--- src/rtl/md5_lane_scheduler_if.sv ---
// Host command bus for md5_lane_scheduler: one-cycle command strobe with same-cycle ready.
// The master drives cmd_valid/cmd_op/cmd_data; the slave answers with cmd_ready.
interface md5_lane_scheduler_if;
  logic        cmd_valid;
  logic        cmd_ready;
  logic [3:0]  cmd_op;
  logic [31:0] cmd_data;

  modport master (output cmd_valid, output cmd_op, output cmd_data, input cmd_ready);
  modport slave  (input cmd_valid, input cmd_op, input cmd_data, output cmd_ready);
endinterface

--- src/rtl/md5_lane_scheduler.sv ---
// Job sequencer for NUM_LANES MD5 brute-force lanes: config latch, arm/run/drain control, match arbitration.
// Commands take effect on the next edge; while busy only NOP/ABORT are accepted (cmd_ready low otherwise).
module md5_lane_scheduler #(
  parameter int NUM_LANES  = 4,
  parameter int PIPE_DEPTH = 64,
  parameter int ARM_CYCLES = 4
) (
  input  logic                       clk,
  input  logic                       reset,
  md5_lane_scheduler_if.slave        cmd,
  output logic [127:0]               expected_hash,
  output logic [7:0]                 range_min,
  output logic [7:0]                 range_max,
  output logic [NUM_LANES-1:0]       lane_reset,
  input  logic [NUM_LANES-1:0]       lane_match,
  input  logic [128*NUM_LANES-1:0]   lane_text,
  output logic                       busy,
  output logic                       found,
  output logic                       exhausted,
  output logic [3:0]                 found_lane,
  output logic [127:0]               found_text,
  output logic [63:0]                cand_count
);

  localparam logic [3:0] OP_NOP   = 4'd0;
  localparam logic [3:0] OP_SET_A = 4'd1;
  localparam logic [3:0] OP_SET_B = 4'd2;
  localparam logic [3:0] OP_SET_C = 4'd3;
  localparam logic [3:0] OP_SET_D = 4'd4;
  localparam logic [3:0] OP_RANGE = 4'd5;
  localparam logic [3:0] OP_LIMIT = 4'd6;
  localparam logic [3:0] OP_START = 4'd7;
  localparam logic [3:0] OP_ABORT = 4'd8;

  localparam logic [31:0] ARM_LAST   = 32'(ARM_CYCLES - 1);
  localparam logic [31:0] DRAIN_LAST = 32'(PIPE_DEPTH - 1);
  localparam logic [31:0] FILL_CYC   = 32'(PIPE_DEPTH);

  typedef enum logic [2:0] {
    ST_IDLE, ST_ARM, ST_RUN, ST_DRAIN, ST_FOUND, ST_EXHAUSTED
  } state_t;

  state_t state_q, state_d;

  logic [31:0]  limit;
  logic [31:0]  arm_cnt;
  logic [31:0]  cyc_cnt;
  logic [31:0]  drain_cnt;

  logic         accept, start_go, abort_go;
  logic         match_en, match_hit, limit_hit, drain_done, arm_done;
  logic [3:0]   win_lane;
  logic [127:0] win_text;

  assign busy          = (state_q == ST_ARM) || (state_q == ST_RUN) || (state_q == ST_DRAIN);
  assign cmd.cmd_ready = !busy || (cmd.cmd_op == OP_NOP) || (cmd.cmd_op == OP_ABORT);
  assign accept        = cmd.cmd_valid && cmd.cmd_ready;
  assign start_go      = accept && !busy && (cmd.cmd_op == OP_START);
  assign abort_go      = accept && busy && (cmd.cmd_op == OP_ABORT);

  // Matches before the pipeline has filled are leftovers from reset, not real hits.
  assign match_en   = ((state_q == ST_RUN) && (cyc_cnt >= FILL_CYC)) || (state_q == ST_DRAIN);
  assign match_hit  = match_en && (|lane_match);
  assign limit_hit  = (state_q == ST_RUN) && (cyc_cnt == limit - 32'd1);
  assign drain_done = (state_q == ST_DRAIN) && (drain_cnt == DRAIN_LAST);
  assign arm_done   = (state_q == ST_ARM) && (arm_cnt == ARM_LAST);

  always_comb begin
    win_lane = '0;
    win_text = '0;
    for (int i = NUM_LANES - 1; i >= 0; i--) begin
      if (lane_match[i]) begin
        win_lane = 4'(i);
        win_text = lane_text[128*i +: 128];
      end
    end
  end

  always_ff @(posedge clk or posedge reset) begin
    if (reset) state_q <= ST_IDLE;
    else       state_q <= state_d;
  end

  always_comb begin
    state_d = state_q;
    case (state_q)
      ST_IDLE, ST_FOUND, ST_EXHAUSTED: if (start_go) state_d = ST_ARM;
      ST_ARM: begin
        if (abort_go)      state_d = ST_IDLE;
        else if (arm_done) state_d = ST_RUN;
      end
      ST_RUN: begin
        if (abort_go)       state_d = ST_IDLE;
        else if (match_hit) state_d = ST_FOUND;
        else if (limit_hit) state_d = ST_DRAIN;
      end
      ST_DRAIN: begin
        if (abort_go)        state_d = ST_IDLE;
        else if (match_hit)  state_d = ST_FOUND;
        else if (drain_done) state_d = ST_EXHAUSTED;
      end
      default: state_d = ST_IDLE;
    endcase
  end

  always_ff @(posedge clk or posedge reset) begin
    if (reset) begin
      expected_hash <= '0;
      range_min     <= 8'h61;
      range_max     <= 8'h7a;
      limit         <= 32'hFFFF_FFFF;
      lane_reset    <= '1;
      found         <= 1'b0;
      exhausted     <= 1'b0;
      found_lane    <= '0;
      found_text    <= '0;
      cand_count    <= '0;
      arm_cnt       <= '0;
      cyc_cnt       <= '0;
      drain_cnt     <= '0;
    end else begin
      if (accept && !busy) begin
        case (cmd.cmd_op)
          OP_SET_A: expected_hash[127:96] <= cmd.cmd_data;
          OP_SET_B: expected_hash[95:64]  <= cmd.cmd_data;
          OP_SET_C: expected_hash[63:32]  <= cmd.cmd_data;
          OP_SET_D: expected_hash[31:0]   <= cmd.cmd_data;
          OP_RANGE: begin
            if (cmd.cmd_data[7:0] <= cmd.cmd_data[15:8]) begin
              range_min <= cmd.cmd_data[7:0];
              range_max <= cmd.cmd_data[15:8];
            end
          end
          OP_LIMIT: limit <= (cmd.cmd_data == 32'd0) ? 32'd1 : cmd.cmd_data;
          default: ;
        endcase
      end

      arm_cnt   <= (state_q == ST_ARM)   ? arm_cnt + 32'd1   : 32'd0;
      drain_cnt <= (state_q == ST_DRAIN) ? drain_cnt + 32'd1 : 32'd0;
      if (state_q == ST_RUN)      cyc_cnt <= cyc_cnt + 32'd1;
      else if (state_q == ST_ARM) cyc_cnt <= 32'd0;

      // Lanes only run while the job is live; every other state holds them in reset.
      lane_reset <= ((state_d == ST_RUN) || (state_d == ST_DRAIN)) ? '0 : '1;

      if (start_go) begin
        found      <= 1'b0;
        exhausted  <= 1'b0;
        found_lane <= '0;
        found_text <= '0;
        cand_count <= '0;
      end else begin
        if ((state_q == ST_RUN) && !abort_go)
          cand_count <= cand_count + 64'(NUM_LANES);
        if ((state_d == ST_FOUND) && (state_q != ST_FOUND)) begin
          found      <= 1'b1;
          found_lane <= win_lane;
          found_text <= win_text;
        end
        if ((state_d == ST_EXHAUSTED) && (state_q == ST_DRAIN))
          exhausted <= 1'b1;
      end
    end
  end

endmodule

--- src/flat_wrapper.sv ---
// flat-port wrapper written by rule: the top's interface ports become plain ports
module md5_lane_scheduler_flat 
#(
  parameter int NUM_LANES  = 4,
  parameter int PIPE_DEPTH = 64,
  parameter int ARM_CYCLES = 4
)
  (clk, reset, expected_hash, range_min, range_max, lane_reset, lane_match, lane_text, busy, found, exhausted, found_lane, found_text, cand_count, cmd_cmd_valid, cmd_cmd_op, cmd_cmd_data, cmd_cmd_ready);
  md5_lane_scheduler_if cmd_i ();
  input  logic clk;
  input  logic reset;
  output logic [127:0] expected_hash;
  output logic [7:0] range_min;
  output logic [7:0] range_max;
  output logic [NUM_LANES-1:0] lane_reset;
  input  logic [NUM_LANES-1:0] lane_match;
  input  logic [128*NUM_LANES-1:0] lane_text;
  output logic busy;
  output logic found;
  output logic exhausted;
  output logic [3:0] found_lane;
  output logic [127:0] found_text;
  output logic [63:0] cand_count;
  input wire logic [$bits(cmd_i.cmd_valid)-1:0] cmd_cmd_valid;
  input wire logic [$bits(cmd_i.cmd_op)-1:0] cmd_cmd_op;
  input wire logic [$bits(cmd_i.cmd_data)-1:0] cmd_cmd_data;
  output wire logic [$bits(cmd_i.cmd_ready)-1:0] cmd_cmd_ready;
  assign cmd_i.cmd_valid = cmd_cmd_valid;
  assign cmd_i.cmd_op = cmd_cmd_op;
  assign cmd_i.cmd_data = cmd_cmd_data;
  assign cmd_cmd_ready = cmd_i.cmd_ready;
  md5_lane_scheduler #(.NUM_LANES(NUM_LANES), .PIPE_DEPTH(PIPE_DEPTH), .ARM_CYCLES(ARM_CYCLES)) u_core (.clk(clk), .reset(reset), .cmd(cmd_i), .expected_hash(expected_hash), .range_min(range_min), .range_max(range_max), .lane_reset(lane_reset), .lane_match(lane_match), .lane_text(lane_text), .busy(busy), .found(found), .exhausted(exhausted), .found_lane(found_lane), .found_text(found_text), .cand_count(cand_count));
endmodule
--- config.mk ---
export PLATFORM = asap7
export DESIGN_NAME = md5_lane_scheduler_flat
export DESIGN_NICKNAME = d
export VERILOG_FILES = /design/src/rtl/md5_lane_scheduler_if.sv /design/src/rtl/md5_lane_scheduler.sv /design/src/flat_wrapper.sv
export SDC_FILE = /design/constraint.sdc
export NUM_CORES = 1
export LEC_CHECK = 0
export CORE_MARGIN = 1.5
export CORE_UTILIZATION = 45
export CORNER = TC
export CTS_CLUSTER_SIZE = 14
export DETAILED_ROUTE_END_ITERATION = 6
export DONT_BUFFER_PORTS = 1
export PLACE_DENSITY = 0.73
export SLEW_MARGIN = 15
export SYNTH_ARGS = -nofsm -noshare
export SYNTH_HDL_FRONTEND = slang
export SYNTH_SLANG_ARGS = --single-unit
--- constraint.sdc ---
# times in ps, capacitances in fF
create_clock -name clk -period 2200 [get_ports clk]
set_input_delay 330 -clock clk [delete_from_list [all_inputs] [get_ports clk]]
set_output_delay 330 -clock clk [all_outputs]
set_load 10 [all_outputs]
==> impl_summary.txt, run 1 <==
----------------------------------------------------
[Timing]
  Slew Limit Fails ... 0
  Final setup violation count ... 0
  Unrepaired setup endpoints after global routing ... no
  Post-Route Skew ... 12.2 ps
  Post-route setup TNS ... 0 ps
  Normalized max-slew margin ... 17.3%
  Final hold vios ... 0
  Clock period minus worst slack ... 752 ps
  Tcrit/Tclk final ... 34.2%
  Max Freq ... roughly 1300 MHz
  Measured slew at the worst slew-check pin ... 265 ps

[Yosys]
  Share of the yosys chip area belonging to registers ... 46.2%
  Most area-hungry cell type in the Yosys netlist ... DFFASRHQNx1_ASAP7_75t_R
  Commonest register cell after synthesis ... DFFASRHQNx1_ASAP7_75t_R
  Number of distinct library cells after synthesis ... 38
  Post-synth top cells ... 470 x DFFASRHQNx1_ASAP7_75t_R, 416 x INVx1_ASAP7_75t_R, 256 x AND3x1_ASAP7_75t_R
  Most frequent cell after synthesis ... DFFASRHQNx1_ASAP7_75t_R
  Area contributors post-synth ... DFFASRHQNx1_ASAP7_75t_R 46%, AND3x1_ASAP7_75t_R 5.8%, AO21x1_ASAP7_75t_R 5.5%, NAND2x1_ASAP7_75t_R 5.3%, OA21x2_ASAP7_75t_R 5.0%
  Post-synthesis area per instance ... 0.139 um2
  Fraction of synthesized cell area taken by the top area cell type ... 46.2%
  Post-synthesis async set-or-reset flop share ... between 90% and 100%
  Mapped cell area ... 386 um2
  Flip-flop and latch count after synthesis ... 470
  Gate count after technology mapping ... 2,773
  Synth warnings ... 1

[Clocking]
  CTS H-tree depth ... 2
  Clock sink count ... 470
  CTS resizes ... 0
  Number of setup buffers added after CTS ... 0
  Maximum count of clock buffers along a single path ... 3
  CTS Hold Bufs ... 0
  Skew-Pair Late Insertion Delay ... 99 ps
  Library cell used as clock root buffer ... BUFx8_ASAP7_75t_R
  TritonCTS clock tree ... built
  TritonCTS buffer count ... 39
  CTS clock-pin slew for the worst setup and hold paths ... 13 ps

[Floorplan]
  Die extent in y ... 32.3 um
  Number of primary I/O pins ... about 900
  Row count ... between 100 and 150
  Total core area ... 853 um2
  Area enclosed by the die boundary ... 1040 um2
  Initial Utilization ... 45.2%
  Horizontal extent of the die ... 32.3 um

[Routing]
  Number of iterations in the first detailed-routing pass ... 7
  M2 layer wirelength in the final routing ... 3.83 mm
  Post-DR vias/cell ... 8.78
  M4 Routed Length ... 2.62 mm
  M3 routed WL ... 5.60 mm
  Remaining antenna violation count ... 0
  Total detailed-routing wirelength ... 13.6 mm
  Average wire per standard cell ... 4.02 um
  Remaining design rule violation count ... 0
  Total via count after detailed routing ... 29,590
  DRT iter0 DRCs ... 1,154

[GRT]
  Largest net degree at the start of global routing ... 160
  Vias in the first global route ... 24,753
  Global-route wire length before repair ... 18.1 mm
  Global-route usage over all layers ... 14.7%
  Global route total overflow ... 0

[Critical path]
  First element of the critical path ... cmd_cmd_op[0]
  Critical path launch point type ... input pin
  Maximum fanout count along the critical path ... 6
  Slowest stage cell on the critical path ... AO221x1_ASAP7_75t_R
  Peak per-stage delay on the critical path ... 70 ps
  Critical Setup Path Class ... in2out
  Worst reg2reg path startpoint ... u_core.state_q[0]
  Chain of cells forming the critical path ... NOR2x1 > AO221x1
  Worst EP arrival ... approximately 420 ps
  Family with the most delay on the worst path ... compound AO/OA/AOI/OAI gates
  Worst Path Buf+Inv ... 0
  CP required ... 1870 ps
  Crit. End Element ... primary output

[Power and ir drop]
  Power per standard cell area ... 3050 nW/um2
  Worst IR drop on VDD ... 1250 uV
  Final Power ... around 0.0013 W
  Leakage power ... 274 nW

[Placement]
  Placed insts ... 3,322
  Buffers added on ports ... 0
  Detailed-placement wirelength estimate ... 10.7 mm
  Dpl cell area ... 401 um2
  Final weighted congestion in routability-driven placement ... 0.648

[Layout]
  Final cell count without fillers ... 3,370
  Area added between synthesis and finish ... 7.85%
  Ratio of cells with drive above 1 in the final layout ... 18.6%
  Inserted Diodes ... 0
  Final non-filler cell area ... 416 um2
  Core Util, Final ... approximately half
  Final Net Count ... between 3,000 and 4,000
  Fill cells ... 4,331
  Area of combinational cells with multiple inputs ... 174 um2
  Storage cell area ... roughly 180 um2

[Min path]
  Tightest Hold Check Type ... reg2reg
  Hold_sp ... u_core.drain_cnt[4]

[Outcome]
  Outcome ... finished, final reports clean

[Flow run]
  Max cap viols ... 0

----------------------------------------------------
==> kinds of logic after synthesis <==
| kind of cell | share of synthesized area, % |
|---|---|
| buf+inv | 8.79 |
| fa+ha+maj | 0.0680 |
| xor+xnor | 2.87 |
| compound gates | 22.7 |
| other cells | 0.0227 |
| simple gates | 19.4 |
| flops | 46.2 |
==> layout make-up <==
type	count	area share, %
Sequential cell	470	42.8
Tap cell	271	1.90
Multi-Input combinational cell	1670	41.8
Timing Repair Buffer	26	1.06
Tie cell	474	4.98
Inverter	416	4.40
Clock inverter	4	0.284
Clock buffer	39	2.83
==> cells in the final DEF (no fill, tap or decap), drive strengths merged, types with 4 or more instances in the layout <==
cell type	count
AND2	51
AND3	256
AND4	38
AND5	11
AO21	244
AO22	64
AO221	68
AO32	4
AOI21	11
BUF	65
DFFASRHQN	470
INV	418
NAND2	232
NAND3	6
NOR2	27
OA21	188
OA211	80
OA222	63
OAI21	44
OR2	45
OR3	93
OR4	42
OR5	21
TIEHI	470
TIELO	4
XNOR2	52
XOR2	17
==> state kept, by name, indices dropped and copies added (netlist names), 3 cells and up <==
name                  count
u_core.limit             32
u_core.expected_hash    128
u_core.arm_cnt           32
u_core.range_max          8
u_core.range_min          8
u_core.state_q            3
u_core.drain_cnt         32
u_core.cand_count        62
u_core.found_text       128
u_core.cyc_cnt           32
==> final timing paths <==
path,end,slack [ps],cells after the start
max in group asynchronous,u_core.cand_count[58],1624,6
worst max register to register,u_core.cand_count[60],1570,10
worst min register to register,u_core.drain_cnt[4],70,2
worst min-delay path,u_core.drain_cnt[4],70,2
worst max-delay path,cmd_cmd_ready,1448,2
min in group asynchronous,u_core.drain_cnt[21],241,1
==> stage by stage <==
stage	worst slack, ps	hold WS (ps)
after detailed placement	1443	70.1
after global placement	1444	70.0
after floorplan	20.1	64.0
final	1448	69.5
after CTS	1443	70.0
after global routing	1442	71.9
==> report_power, final <==
part | leakage [nW] | switching (W) | internal (W)
Clock | 19.7 | 0.0000981 | 0.000116
Sequential | 79.6 | 0.0000606 | 0.000347
Combinational | 175 | 0.000462 | 0.000187
Total | 274 | 0.000621 | 0.000649
==> metal layers <==
metal,GRT usage [%],part of all wire [%],vias up
M7,0,0,-
M6,0.207,0.73,10
M5,8.59,10,20
M4,10.9,19,723
M3,25.3,41,2966
M2,29.1,28,16134
M1,-,-,9737
Power figures use the tool's default switching activity.
==> run 2, diff against run 1 <==
--- a/config.mk
+++ b/config.mk
@@ -5,6 +5,7 @@
 export SDC_FILE = /design/constraint.sdc
 export NUM_CORES = 1
 export LEC_CHECK = 0
+export ABC_AREA = 1
 export CORE_MARGIN = 1.5
 export CORE_UTILIZATION = 45
 export CORNER = TC
==> constraint.sdc (replaced) <==
# times in ps, capacitances in fF
create_clock -name clk -period 650 [get_ports clk]
set_input_delay 97.5 -clock clk [delete_from_list [all_inputs] [get_ports clk]]
set_output_delay 97.5 -clock clk [all_outputs]
set_load 10 [all_outputs]
==> run 2 against run 1 <==
Compared with the run above: critical path depth rose by 12; global-route usage fell by 0.63 points; clock skew barely moved; sequential power rose to 3.2 times the previous value; first-iteration DRC count rose by 1.5%; largest power group unchanged; largest cell class is now multi-input gates; utilization rose by 0.18 points; synthesized area rose by 10%; worst hold slack got worse by 64 ps; non-clock buffer count rose by 39; final cell count rose by 14%; via count rose by 7.9%.
==> impl_summary.txt, run 2 <==
----------------------------------------------------
[Critical path]
  Worst EP arrival ... 628 ps (was 422 ps)
  CP required ... 721 ps (was 1870 ps)
  Crit. End Element ... flop (was primary output)
  Critical Setup Path Class ... reg2reg (was in2out)
  Maximum fanout count along the critical path ... 26 (was 6)
  Critical path launch point type ... flop (was input pin)

[Yosys]
  Flip-flop and latch count after synthesis ... 470 (unchanged)
  Mapped cell area ... 425 um2 (was 386 um2)
  Fraction of synthesized cell area taken by the top area cell type ... 41.9% (was 46.2%)
  Most area-hungry cell type in the Yosys netlist ... DFFASRHQNx1_ASAP7_75t_R (unchanged)
  Commonest register cell after synthesis ... DFFASRHQNx1_ASAP7_75t_R (unchanged)
  Share of the yosys chip area belonging to registers ... 41.9% (was 46.2%)
  Area contributors post-synth ... DFFASRHQNx1_ASAP7_75t_R 42%, NOR2x1_ASAP7_75t_R 6.1%, AO21x1_ASAP7_75t_R 6.1%, NAND3x1_ASAP7_75t_R 5.6%, INVx1_ASAP7_75t_R 5.5% (was DFFASRHQNx1_ASAP7_75t_R 46%, AND3x1_ASAP7_75t_R 5.8%, AO21x1_ASAP7_75t_R 5.5%, NAND2x1_ASAP7_75t_R 5.3%, OA21x2_ASAP7_75t_R 5.0%)
  Post-synth top cells ... 538 x INVx1_ASAP7_75t_R, 470 x DFFASRHQNx1_ASAP7_75t_R, 297 x NOR2x1_ASAP7_75t_R (was 470 x DFFASRHQNx1_ASAP7_75t_R, 416 x INVx1_ASAP7_75t_R, 256 x AND3x1_ASAP7_75t_R)
  Post-synthesis area per instance ... 0.134 um2 (was 0.139 um2)
  Most frequent cell after synthesis ... INVx1_ASAP7_75t_R (was DFFASRHQNx1_ASAP7_75t_R)
  Number of distinct library cells after synthesis ... 39 (was 38)
  Post-synthesis async set-or-reset flop share ... 100% (unchanged)
  Gate count after technology mapping ... 3,160 (was 2,773)
  Synth warnings ... 1 (unchanged)

[Routing]
  Total detailed-routing wirelength ... 14.1 mm (was 13.6 mm)
  Total via count after detailed routing ... 31,930 (was 29,590)
  Remaining design rule violation count ... 0 (unchanged)
  DRT iter0 DRCs ... 1,171 (was 1,154)
  Remaining antenna violation count ... 0 (unchanged)
  Number of iterations in the first detailed-routing pass ... 7 (unchanged)
  Post-DR vias/cell ... 8.33 (was 8.78)
  Average wire per standard cell ... 3.67 um (was 4.02 um)

[Floorplan]
  Horizontal extent of the die ... 33.7 um (was 32.3 um)
  Number of primary I/O pins ... 903 (unchanged)
  Row count ... 113 (was 108)
  Area enclosed by the die boundary ... 1140 um2 (was 1040 um2)
  Initial Utilization ... 45.4% (was 45.2%)
  Total core area ... 936 um2 (was 853 um2)
  Die extent in y ... 33.7 um (was 32.3 um)

[Placement]
  Final weighted congestion in routability-driven placement ... 0.678 (was 0.648)
  Detailed-placement wirelength estimate ... 11.3 mm (was 10.7 mm)
  Worst setup timing slack at the placement stage ... 103 ps (was 1443 ps)
  Buffers added on ports ... 0 (unchanged)

[Power and ir drop]
  Worst IR drop on VDD ... 3590 uV (was 1250 uV)
  Power per standard cell area ... 9200 nW/um2 (was 3050 nW/um2)
  Leakage power ... 298 nW (was 274 nW)

[Timing]
  Max Freq ... 1790 MHz
  Slew Limit Fails ... 0 (unchanged)
  Normalized max-slew margin ... 17.2% (was 17.3%)
  Post-route setup TNS ... 0 ps (unchanged)
  Tcrit/Tclk final ... a little under nine tenths
  Clock period minus worst slack ... 557 ps
  Final setup violation count ... 0 (unchanged)
  Final hold vios ... 0 (unchanged)
  Post-Route Skew ... 12.3 ps (was 12.2 ps)
  Measured slew at the worst slew-check pin ... 265 ps (about the same)
  Unrepaired setup endpoints after global routing ... no (unchanged)
  Crit path setup slack, layout ... 92.6 ps (was 1448 ps)

[Layout]
  Leading cell type in the layout, fill and taps excluded ... INVx1_ASAP7_75t_R
  Registers with the highest flip-flop counts ... u_core.expected_hash (128), u_core.found_text (128), u_core.cand_count (62) (unchanged)
  Final Net Count ... 4,101 (was 3,652)
  Commonest cells after routing, fill and taps aside ... 532 x INVx1_ASAP7_75t_R, 470 x DFFASRHQNx1_ASAP7_75t_R, 470 x TIEHIx1_ASAP7_75t_R, 297 x NOR2x1_ASAP7_75t_R, 295 x AO21x1_ASAP7_75t_R (was 470 x DFFASRHQNx1_ASAP7_75t_R, 470 x TIEHIx1_ASAP7_75t_R, 412 x INVx1_ASAP7_75t_R, 256 x AND3x1_ASAP7_75t_R, 244 x AO21x1_ASAP7_75t_R)
  Inserted Diodes ... 0 (unchanged)
  Area added between synthesis and finish ... 7.82% (was 7.85%)
  Ratio of cells with drive above 1 in the final layout ... 13.4% (was 18.6%)

[GRT]
  Global-route wire length before repair ... 19.4 mm (was 18.1 mm)
  Largest net degree at the start of global routing ... 141 (was 160)
  Global-route usage over all layers ... 14.1% (was 14.7%)
  Vias in the first global route ... 26,965 (was 24,753)
  Global route total overflow ... 0 (unchanged)

[Clocking]
  CTS clock-pin slew for the worst setup and hold paths ... 13 ps (about the same)
  CTS H-tree depth ... 2 (unchanged)
  Clock sink count ... 470 (unchanged)
  TritonCTS buffer count ... 39 (unchanged)
  Maximum count of clock buffers along a single path ... 3 (unchanged)
  Skew-Pair Late Insertion Delay ... 99 ps (about the same)
  TritonCTS clock tree ... built (unchanged)
  Library cell used as clock root buffer ... BUFx8_ASAP7_75t_R (unchanged)

[Min path]
  Tightest Hold Check Type ... in2reg (was reg2reg)

[Outcome]
  Outcome ... finished, final reports clean (unchanged)

[Flow run]
  Max cap viols ... 0 (unchanged)

----------------------------------------------------
==> run 2: cell count changes after synthesis, sizes merged, moves of 63 or more <==
cell	delta
INV	+123
AND3	-116
OA21	-75
NAND3	+142
OA222	-63
OAI21	+139
NOR2	+272
AND2	+68
NAND2	-68
==> run 2: final cells by class <==
class,count,area (um2)
Inverter,539,23.9
Fill cell,4631,478
Clock buffer,43,12.6
Tap cell,283,8.25
Timing Repair Buffer,65,7.14
Multi-Input combinational cell,1957,207
Clock inverter,2,0.525
Sequential cell,470,178
Tie cell,474,20.7
==> run 2: worst max-delay path: stages, from the launching register on <==
cell                     delay (ps)
DFFASRHQNx1_ASAP7_75t_R          78
INVx1_ASAP7_75t_R                28
AO21x1_ASAP7_75t_R               36
NAND2x1_ASAP7_75t_R              18
OR3x1_ASAP7_75t_R                33
OR3x1_ASAP7_75t_R                56
INVx3_ASAP7_75t_R                16
OA21x2_ASAP7_75t_R               25
AOI22x1_ASAP7_75t_R              11
NAND2x1_ASAP7_75t_R              20
INVx1_ASAP7_75t_R                15
OAI21x1_ASAP7_75t_R              15
OAI21x1_ASAP7_75t_R              66
BUFx6f_ASAP7_75t_R               64
OAI21x1_ASAP7_75t_R              20
==> run 2: kinds of logic after synthesis <==
kind of cell	synth area share (%)
XOR/XNOR	1.78
buffers and inverters	9.36
AND/OR/NAND/NOR	24.9
other	0.0206
flip-flops	41.9
AO/OA/AOI/OAI	22.0
==> run 2: worst paths after layout <==
| check | start | end | slack, ps | depth (start not counted) |
|---|---|---|---|---|
| hold reg to reg | u_core.found_text[78] | u_core.found_text[78] | 56 | 1 |
| min in group asynchronous | reset | u_core.expected_hash[1] | 19 | 2 |
| hold / removal | cmd_cmd_data[15] | u_core.limit[15] | 5 | 1 |
| max in group asynchronous | reset | u_core.limit[24] | 429 | 3 |
| setup / recovery | u_core.state_q[2] | u_core.found_text[104] | 93 | 14 |
| setup reg to reg | u_core.state_q[2] | u_core.found_text[104] | 93 | 14 |
==> run 2: power breakdown <==
| group | total (W) | internal, W | switching (W) |
|---|---|---|---|
| clock network | 0.000733 | 0.000410 | 0.000323 |
| logic | 0.00216 | 0.000453 | 0.00171 |
| registers | 0.00132 | 0.00110 | 0.000223 |
| total | 0.00421 | 0.00196 | 0.00225 |
==> run 2: routing by layer <==
layer	wire length (um)	GRT usage [%]	share of wire, %
M2	3880	26.5	28
M3	5930	24.9	42
M4	2780	10.6	20
M5	1380	7.87	9.8
M6	102	0.960	0.72
M7	0	0	0
==> run 2: metrics by stage <==
step | hold slack (ps) | util, % | cells | total power, W | cell area (um2)
floorplan | 55.0 | - | 3632 | 0.00332 | 446
global placement | 56.7 | 47.3 | 3766 | 0.00347 | 443
detailed placement | 57.1 | 47.3 | 3766 | 0.00349 | 443
CTS | 1.61 | 48.8 | 3824 | 0.00421 | 457
global route | 0.300 | 49.0 | 3833 | 0.00432 | 458
finish | 5.39 | 49.0 | 3833 | 0.00421 | 458
==> run 2: timing repair <==
item / 4_1_cts / 5_1_grt
resized for setup: 0 / 0
setup buffers: 0 / 0
hold buffers: 13 / 7
hold endpoints to repair: 38 / 7
==> run 3, diff against run 2 <==
--- a/config.mk
+++ b/config.mk
@@ -5,14 +5,13 @@
 export SDC_FILE = /design/constraint.sdc
 export NUM_CORES = 1
 export LEC_CHECK = 0
-export ABC_AREA = 1
+export BUFFER_PORTS_ARGS = -buffer_cell BUFx2_ASAP7_75t_R
 export CORE_MARGIN = 1.5
 export CORE_UTILIZATION = 45
 export CORNER = TC
 export CTS_CLUSTER_SIZE = 14
 export DETAILED_ROUTE_END_ITERATION = 6
-export DONT_BUFFER_PORTS = 1
-export PLACE_DENSITY = 0.73
+export PLACE_DENSITY = 0.83
 export SLEW_MARGIN = 15
 export SYNTH_ARGS = -nofsm -noshare
 export SYNTH_HDL_FRONTEND = slang
==> run 3 against run 2 <==
Compared with the run above: critical path type is now in2reg; count of clock-buffer cells in the layout down 3; wire length grew 8.0%; largest cell class is now registers; die area is 8.4% lower; critical endpoint is now u_core.found_text[90].
==> impl_summary.txt, run 3 (synthesis results as in run 1) <==
----------------------------------------------------
[Floorplan]
  Initial Utilization ... 45.2% (was 45.4%)
  Horizontal extent of the die ... 32.3 um (was 33.7 um)
  Number of primary I/O pins ... 903 (unchanged)
  Area enclosed by the die boundary ... 1040 um2 (was 1140 um2)
  Total core area ... 853 um2 (was 936 um2)
  Die extent in y ... 32.3 um (was 33.7 um)
  Row count ... 108 (was 113)

[Routing]
  Number of iterations in the first detailed-routing pass ... 5 (was 7)
  Post-DR vias/cell ... 8.04 (was 8.33)
  Total via count after detailed routing ... 34,410 (was 31,930)
  Remaining antenna violation count ... 0 (unchanged)
  Average wire per standard cell ... 3.56 um (was 3.67 um)
  DRT iter0 DRCs ... 1,307 (was 1,171)
  Remaining design rule violation count ... 0 (unchanged)
  Total detailed-routing wirelength ... 15.2 mm (was 14.1 mm)

[Clocking]
  Number of setup buffers added after CTS ... 0 (unchanged)
  Library cell used as clock root buffer ... BUFx8_ASAP7_75t_R (unchanged)
  CTS clock-pin slew for the worst setup and hold paths ... 13 ps (about the same)
  TritonCTS clock tree ... built (unchanged)
  TritonCTS buffer count ... 39 (unchanged)
  Skew-Pair Late Insertion Delay ... 98 ps (was 99 ps)
  Clock sink count ... 470 (unchanged)
  CTS resizes ... 0 (unchanged)
  CTS H-tree depth ... 2 (unchanged)
  CTS Hold Bufs ... 0 (was 13)
  Maximum count of clock buffers along a single path ... 3 (unchanged)

[Critical path]
  Crit. End Element ... flop (unchanged)
  First element of the critical path ... lane_match[0] (was u_core.state_q[2])
  Worst Path Buf+Inv ... 4 (unchanged)
  Slowest stage cell on the critical path ... INVx3_ASAP7_75t_R (was DFFASRHQNx1_ASAP7_75t_R)
  Number of gates on the worst path with buffers counted ... 7 (was 14)
  Critical path launch point type ... input pin (was flop)
  Worst EP arrival ... 596 ps (was 628 ps)
  CP required ... 722 ps (was 721 ps)
  Worst reg2reg path startpoint ... u_core.state_q[0] (was u_core.state_q[2])
  Cell occurring most often along the worst timing path ... BUFx3_ASAP7_75t_R (was OAI21x1_ASAP7_75t_R)
  R2R Setup Slk ... 146 ps (was 93 ps)
  Capturing point of the worst reg2reg path ... u_core.cand_count[7] (was u_core.found_text[104])
  Capturing instance or port of the critical path ... u_core.found_text[90] (was u_core.found_text[104])
  Reg2reg path depth ... 8 (was 14)
  Family with the most delay on the worst path ... buffers and inverters (was compound AO/OA/AOI/OAI gates)
  Maximum fanout count along the critical path ... 70 (was 26)
  Chain of cells forming the critical path ... BUFx2 > BUFx3 > INVx3 > NAND2x1 > BUFx3 > OA222x2 > AO21x1 (was INVx1 > AO21x1 > NAND2x1 > OR3x1 > OR3x1 > INVx3 > OA21x2 > AOI22x1 > NAND2x1 > INVx1 > OAI21x1 > OAI21x1 > BUFx6f > OAI21x1)
  Critical Setup Path Class ... in2reg (was reg2reg)
  Peak per-stage delay on the critical path ... 122 ps (was 78 ps)

[Timing]
  Max Freq ... 1910 MHz (was 1790 MHz)
  Final setup violation count ... 0 (unchanged)
  Post-Route Skew ... 10.7 ps (was 12.3 ps)
  Slew Limit Fails ... 0 (unchanged)
  Normalized max-slew margin ... 11.5% (was 17.2%)
  Unrepaired setup endpoints after global routing ... no (unchanged)
  Measured slew at the worst slew-check pin ... 283 ps (was 265 ps)
  Crit path setup slack, layout ... 126 ps (was 92.6 ps)
  Clock period minus worst slack ... 524 ps (was 557 ps)
  Post-route setup TNS ... 0 ps (unchanged)
  Tcrit/Tclk final ... 80.6% (was 85.8%)
  Final hold vios ... 0 (unchanged)

[Layout]
  Inserted Diodes ... 0 (unchanged)
  Leading cell type in the layout, fill and taps excluded ... BUFx2_ASAP7_75t_R (was INVx1_ASAP7_75t_R)
  Fill cells ... 4,279 (was 4,631)
  Final non-filler cell area ... 481 um2 (was 458 um2)
  Core Util, Final ... 56.4% (was 49.0%)
  Area of combinational cells with multiple inputs ... 174 um2 (was 207 um2)
  Registers with the highest flip-flop counts ... u_core.expected_hash (128), u_core.found_text (128), u_core.cand_count (62) (unchanged)
  Area added between synthesis and finish ... 24.7% (was 7.82%)
  Storage cell area ... 178 um2 (unchanged)
  Ratio of cells with drive above 1 in the final layout ... 37.0% (was 13.4%)
  Final Net Count ... 4,559 (was 4,101)
  Commonest cells after routing, fill and taps aside ... 899 x BUFx2_ASAP7_75t_R, 470 x DFFASRHQNx1_ASAP7_75t_R, 470 x TIEHIx1_ASAP7_75t_R, 413 x INVx1_ASAP7_75t_R, 256 x AND3x1_ASAP7_75t_R (was 532 x INVx1_ASAP7_75t_R, 470 x DFFASRHQNx1_ASAP7_75t_R, 470 x TIEHIx1_ASAP7_75t_R, 297 x NOR2x1_ASAP7_75t_R, 295 x AO21x1_ASAP7_75t_R)

[Power and ir drop]
  Leakage power ... 341 nW (was 298 nW)
  Power per standard cell area ... 9680 nW/um2 (was 9200 nW/um2)
  Worst IR drop on VDD ... 4030 uV (was 3590 uV)
  Final Power ... 0.00466 W (was 0.00421 W)

[Placement]
  Final weighted congestion in routability-driven placement ... 0.712 (was 0.678)
  Buffers added on ports ... 898 (was 0)
  Dpl cell area ... 468 um2 (was 443 um2)
  Detailed-placement wirelength estimate ... 12.2 mm (was 11.3 mm)
  Worst setup timing slack at the placement stage ... 89.6 ps (was 103 ps)

[Min path]
  Tightest Hold Check Type ... in2async (was in2reg)

[GRT]
  Vias in the first global route ... 29,624 (was 26,965)
  Global-route wire length before repair ... 20.6 mm (was 19.4 mm)
  Global-route usage over all layers ... 16.7% (was 14.1%)
  Largest net degree at the start of global routing ... 130 (was 141)
  Global route total overflow ... 0 (unchanged)

[Flow run]
  Max cap viols ... 0 (unchanged)

[Outcome]
  Outcome ... finished, final reports clean (unchanged)

----------------------------------------------------
## run 3: changes by cell type in the layout (fill, tap and decap cells not counted), moves of 116 or more
cell,change
BUFx2_ASAP7_75t_R,+878
NOR2x1_ASAP7_75t_R,-270
NAND3x1_ASAP7_75t_R,-142
OAI21x1_ASAP7_75t_R,-139
INVx1_ASAP7_75t_R,-119
AND3x1_ASAP7_75t_R,+116
## run 3: worst reg2reg max path, delay by kind of cell, from the launching register on
family | cells | stage delay (ps)
AO/OA/AOI/OAI | 1 | 39
flip-flops | 1 | 80
AND/OR/NAND/NOR | 4 | 257
XOR/XNOR | 1 | 32
buffers and inverters | 2 | 73
## run 3: layout make-up
cell class	count	area share, %
Sequential cell	470	37.0
Multi-Input combinational cell	1670	36.1
Timing Repair Buffer	933	14.5
Tie cell	474	4.31
Inverter	416	3.83
Clock buffer	40	2.46
Tap cell	271	1.64
Clock inverter	4	0.109
## run 3: per-stage QoR
stage | hold WS [ps] | instances
global route | 14.5 | 4278
CTS | 19.4 | 4276
floorplan | 64.0 | 3245
finish | 15.0 | 4278
detailed placement | 69.4 | 4232
global placement | 68.3 | 4232
## run 3: power by group
group | leakage [nW] | internal (W) | switching [W]
sequential | 79.6 | 0.00117 | 0.000203
combinational | 242 | 0.000882 | 0.00168
clock | 19.4 | 0.000389 | 0.000328
total | 341 | 0.00245 | 0.00221
## run 3: worst min-delay path by stage
| stage | start | to | slack, ps | cells past startpoint |
|---|---|---|---|---|
| final | reset | u_core.cand_count[52] | 15 | 2 |
| after global routing | reset | u_core.cand_count[51] | 15 | 2 |
| after global placement | u_core.exhausted | u_core.exhausted | 68 | 1 |
| after floorplan | u_core.exhausted | u_core.exhausted | 64 | 1 |
| after detailed placement | u_core.exhausted | u_core.exhausted | 69 | 1 |
| after CTS | reset | u_core.cand_count[52] | 19 | 2 |
## run 3: layer usage
| layer | track usage [%] | routed length (um) |
|---|---|---|
| M4 | 12.8 | 3380 |
| M6 | 1.74 | 189 |
| M5 | 9.58 | 1530 |
| M3 | 28.6 | 6210 |
| M2 | 31.7 | 3900 |
| M7 | 0 | 0 |
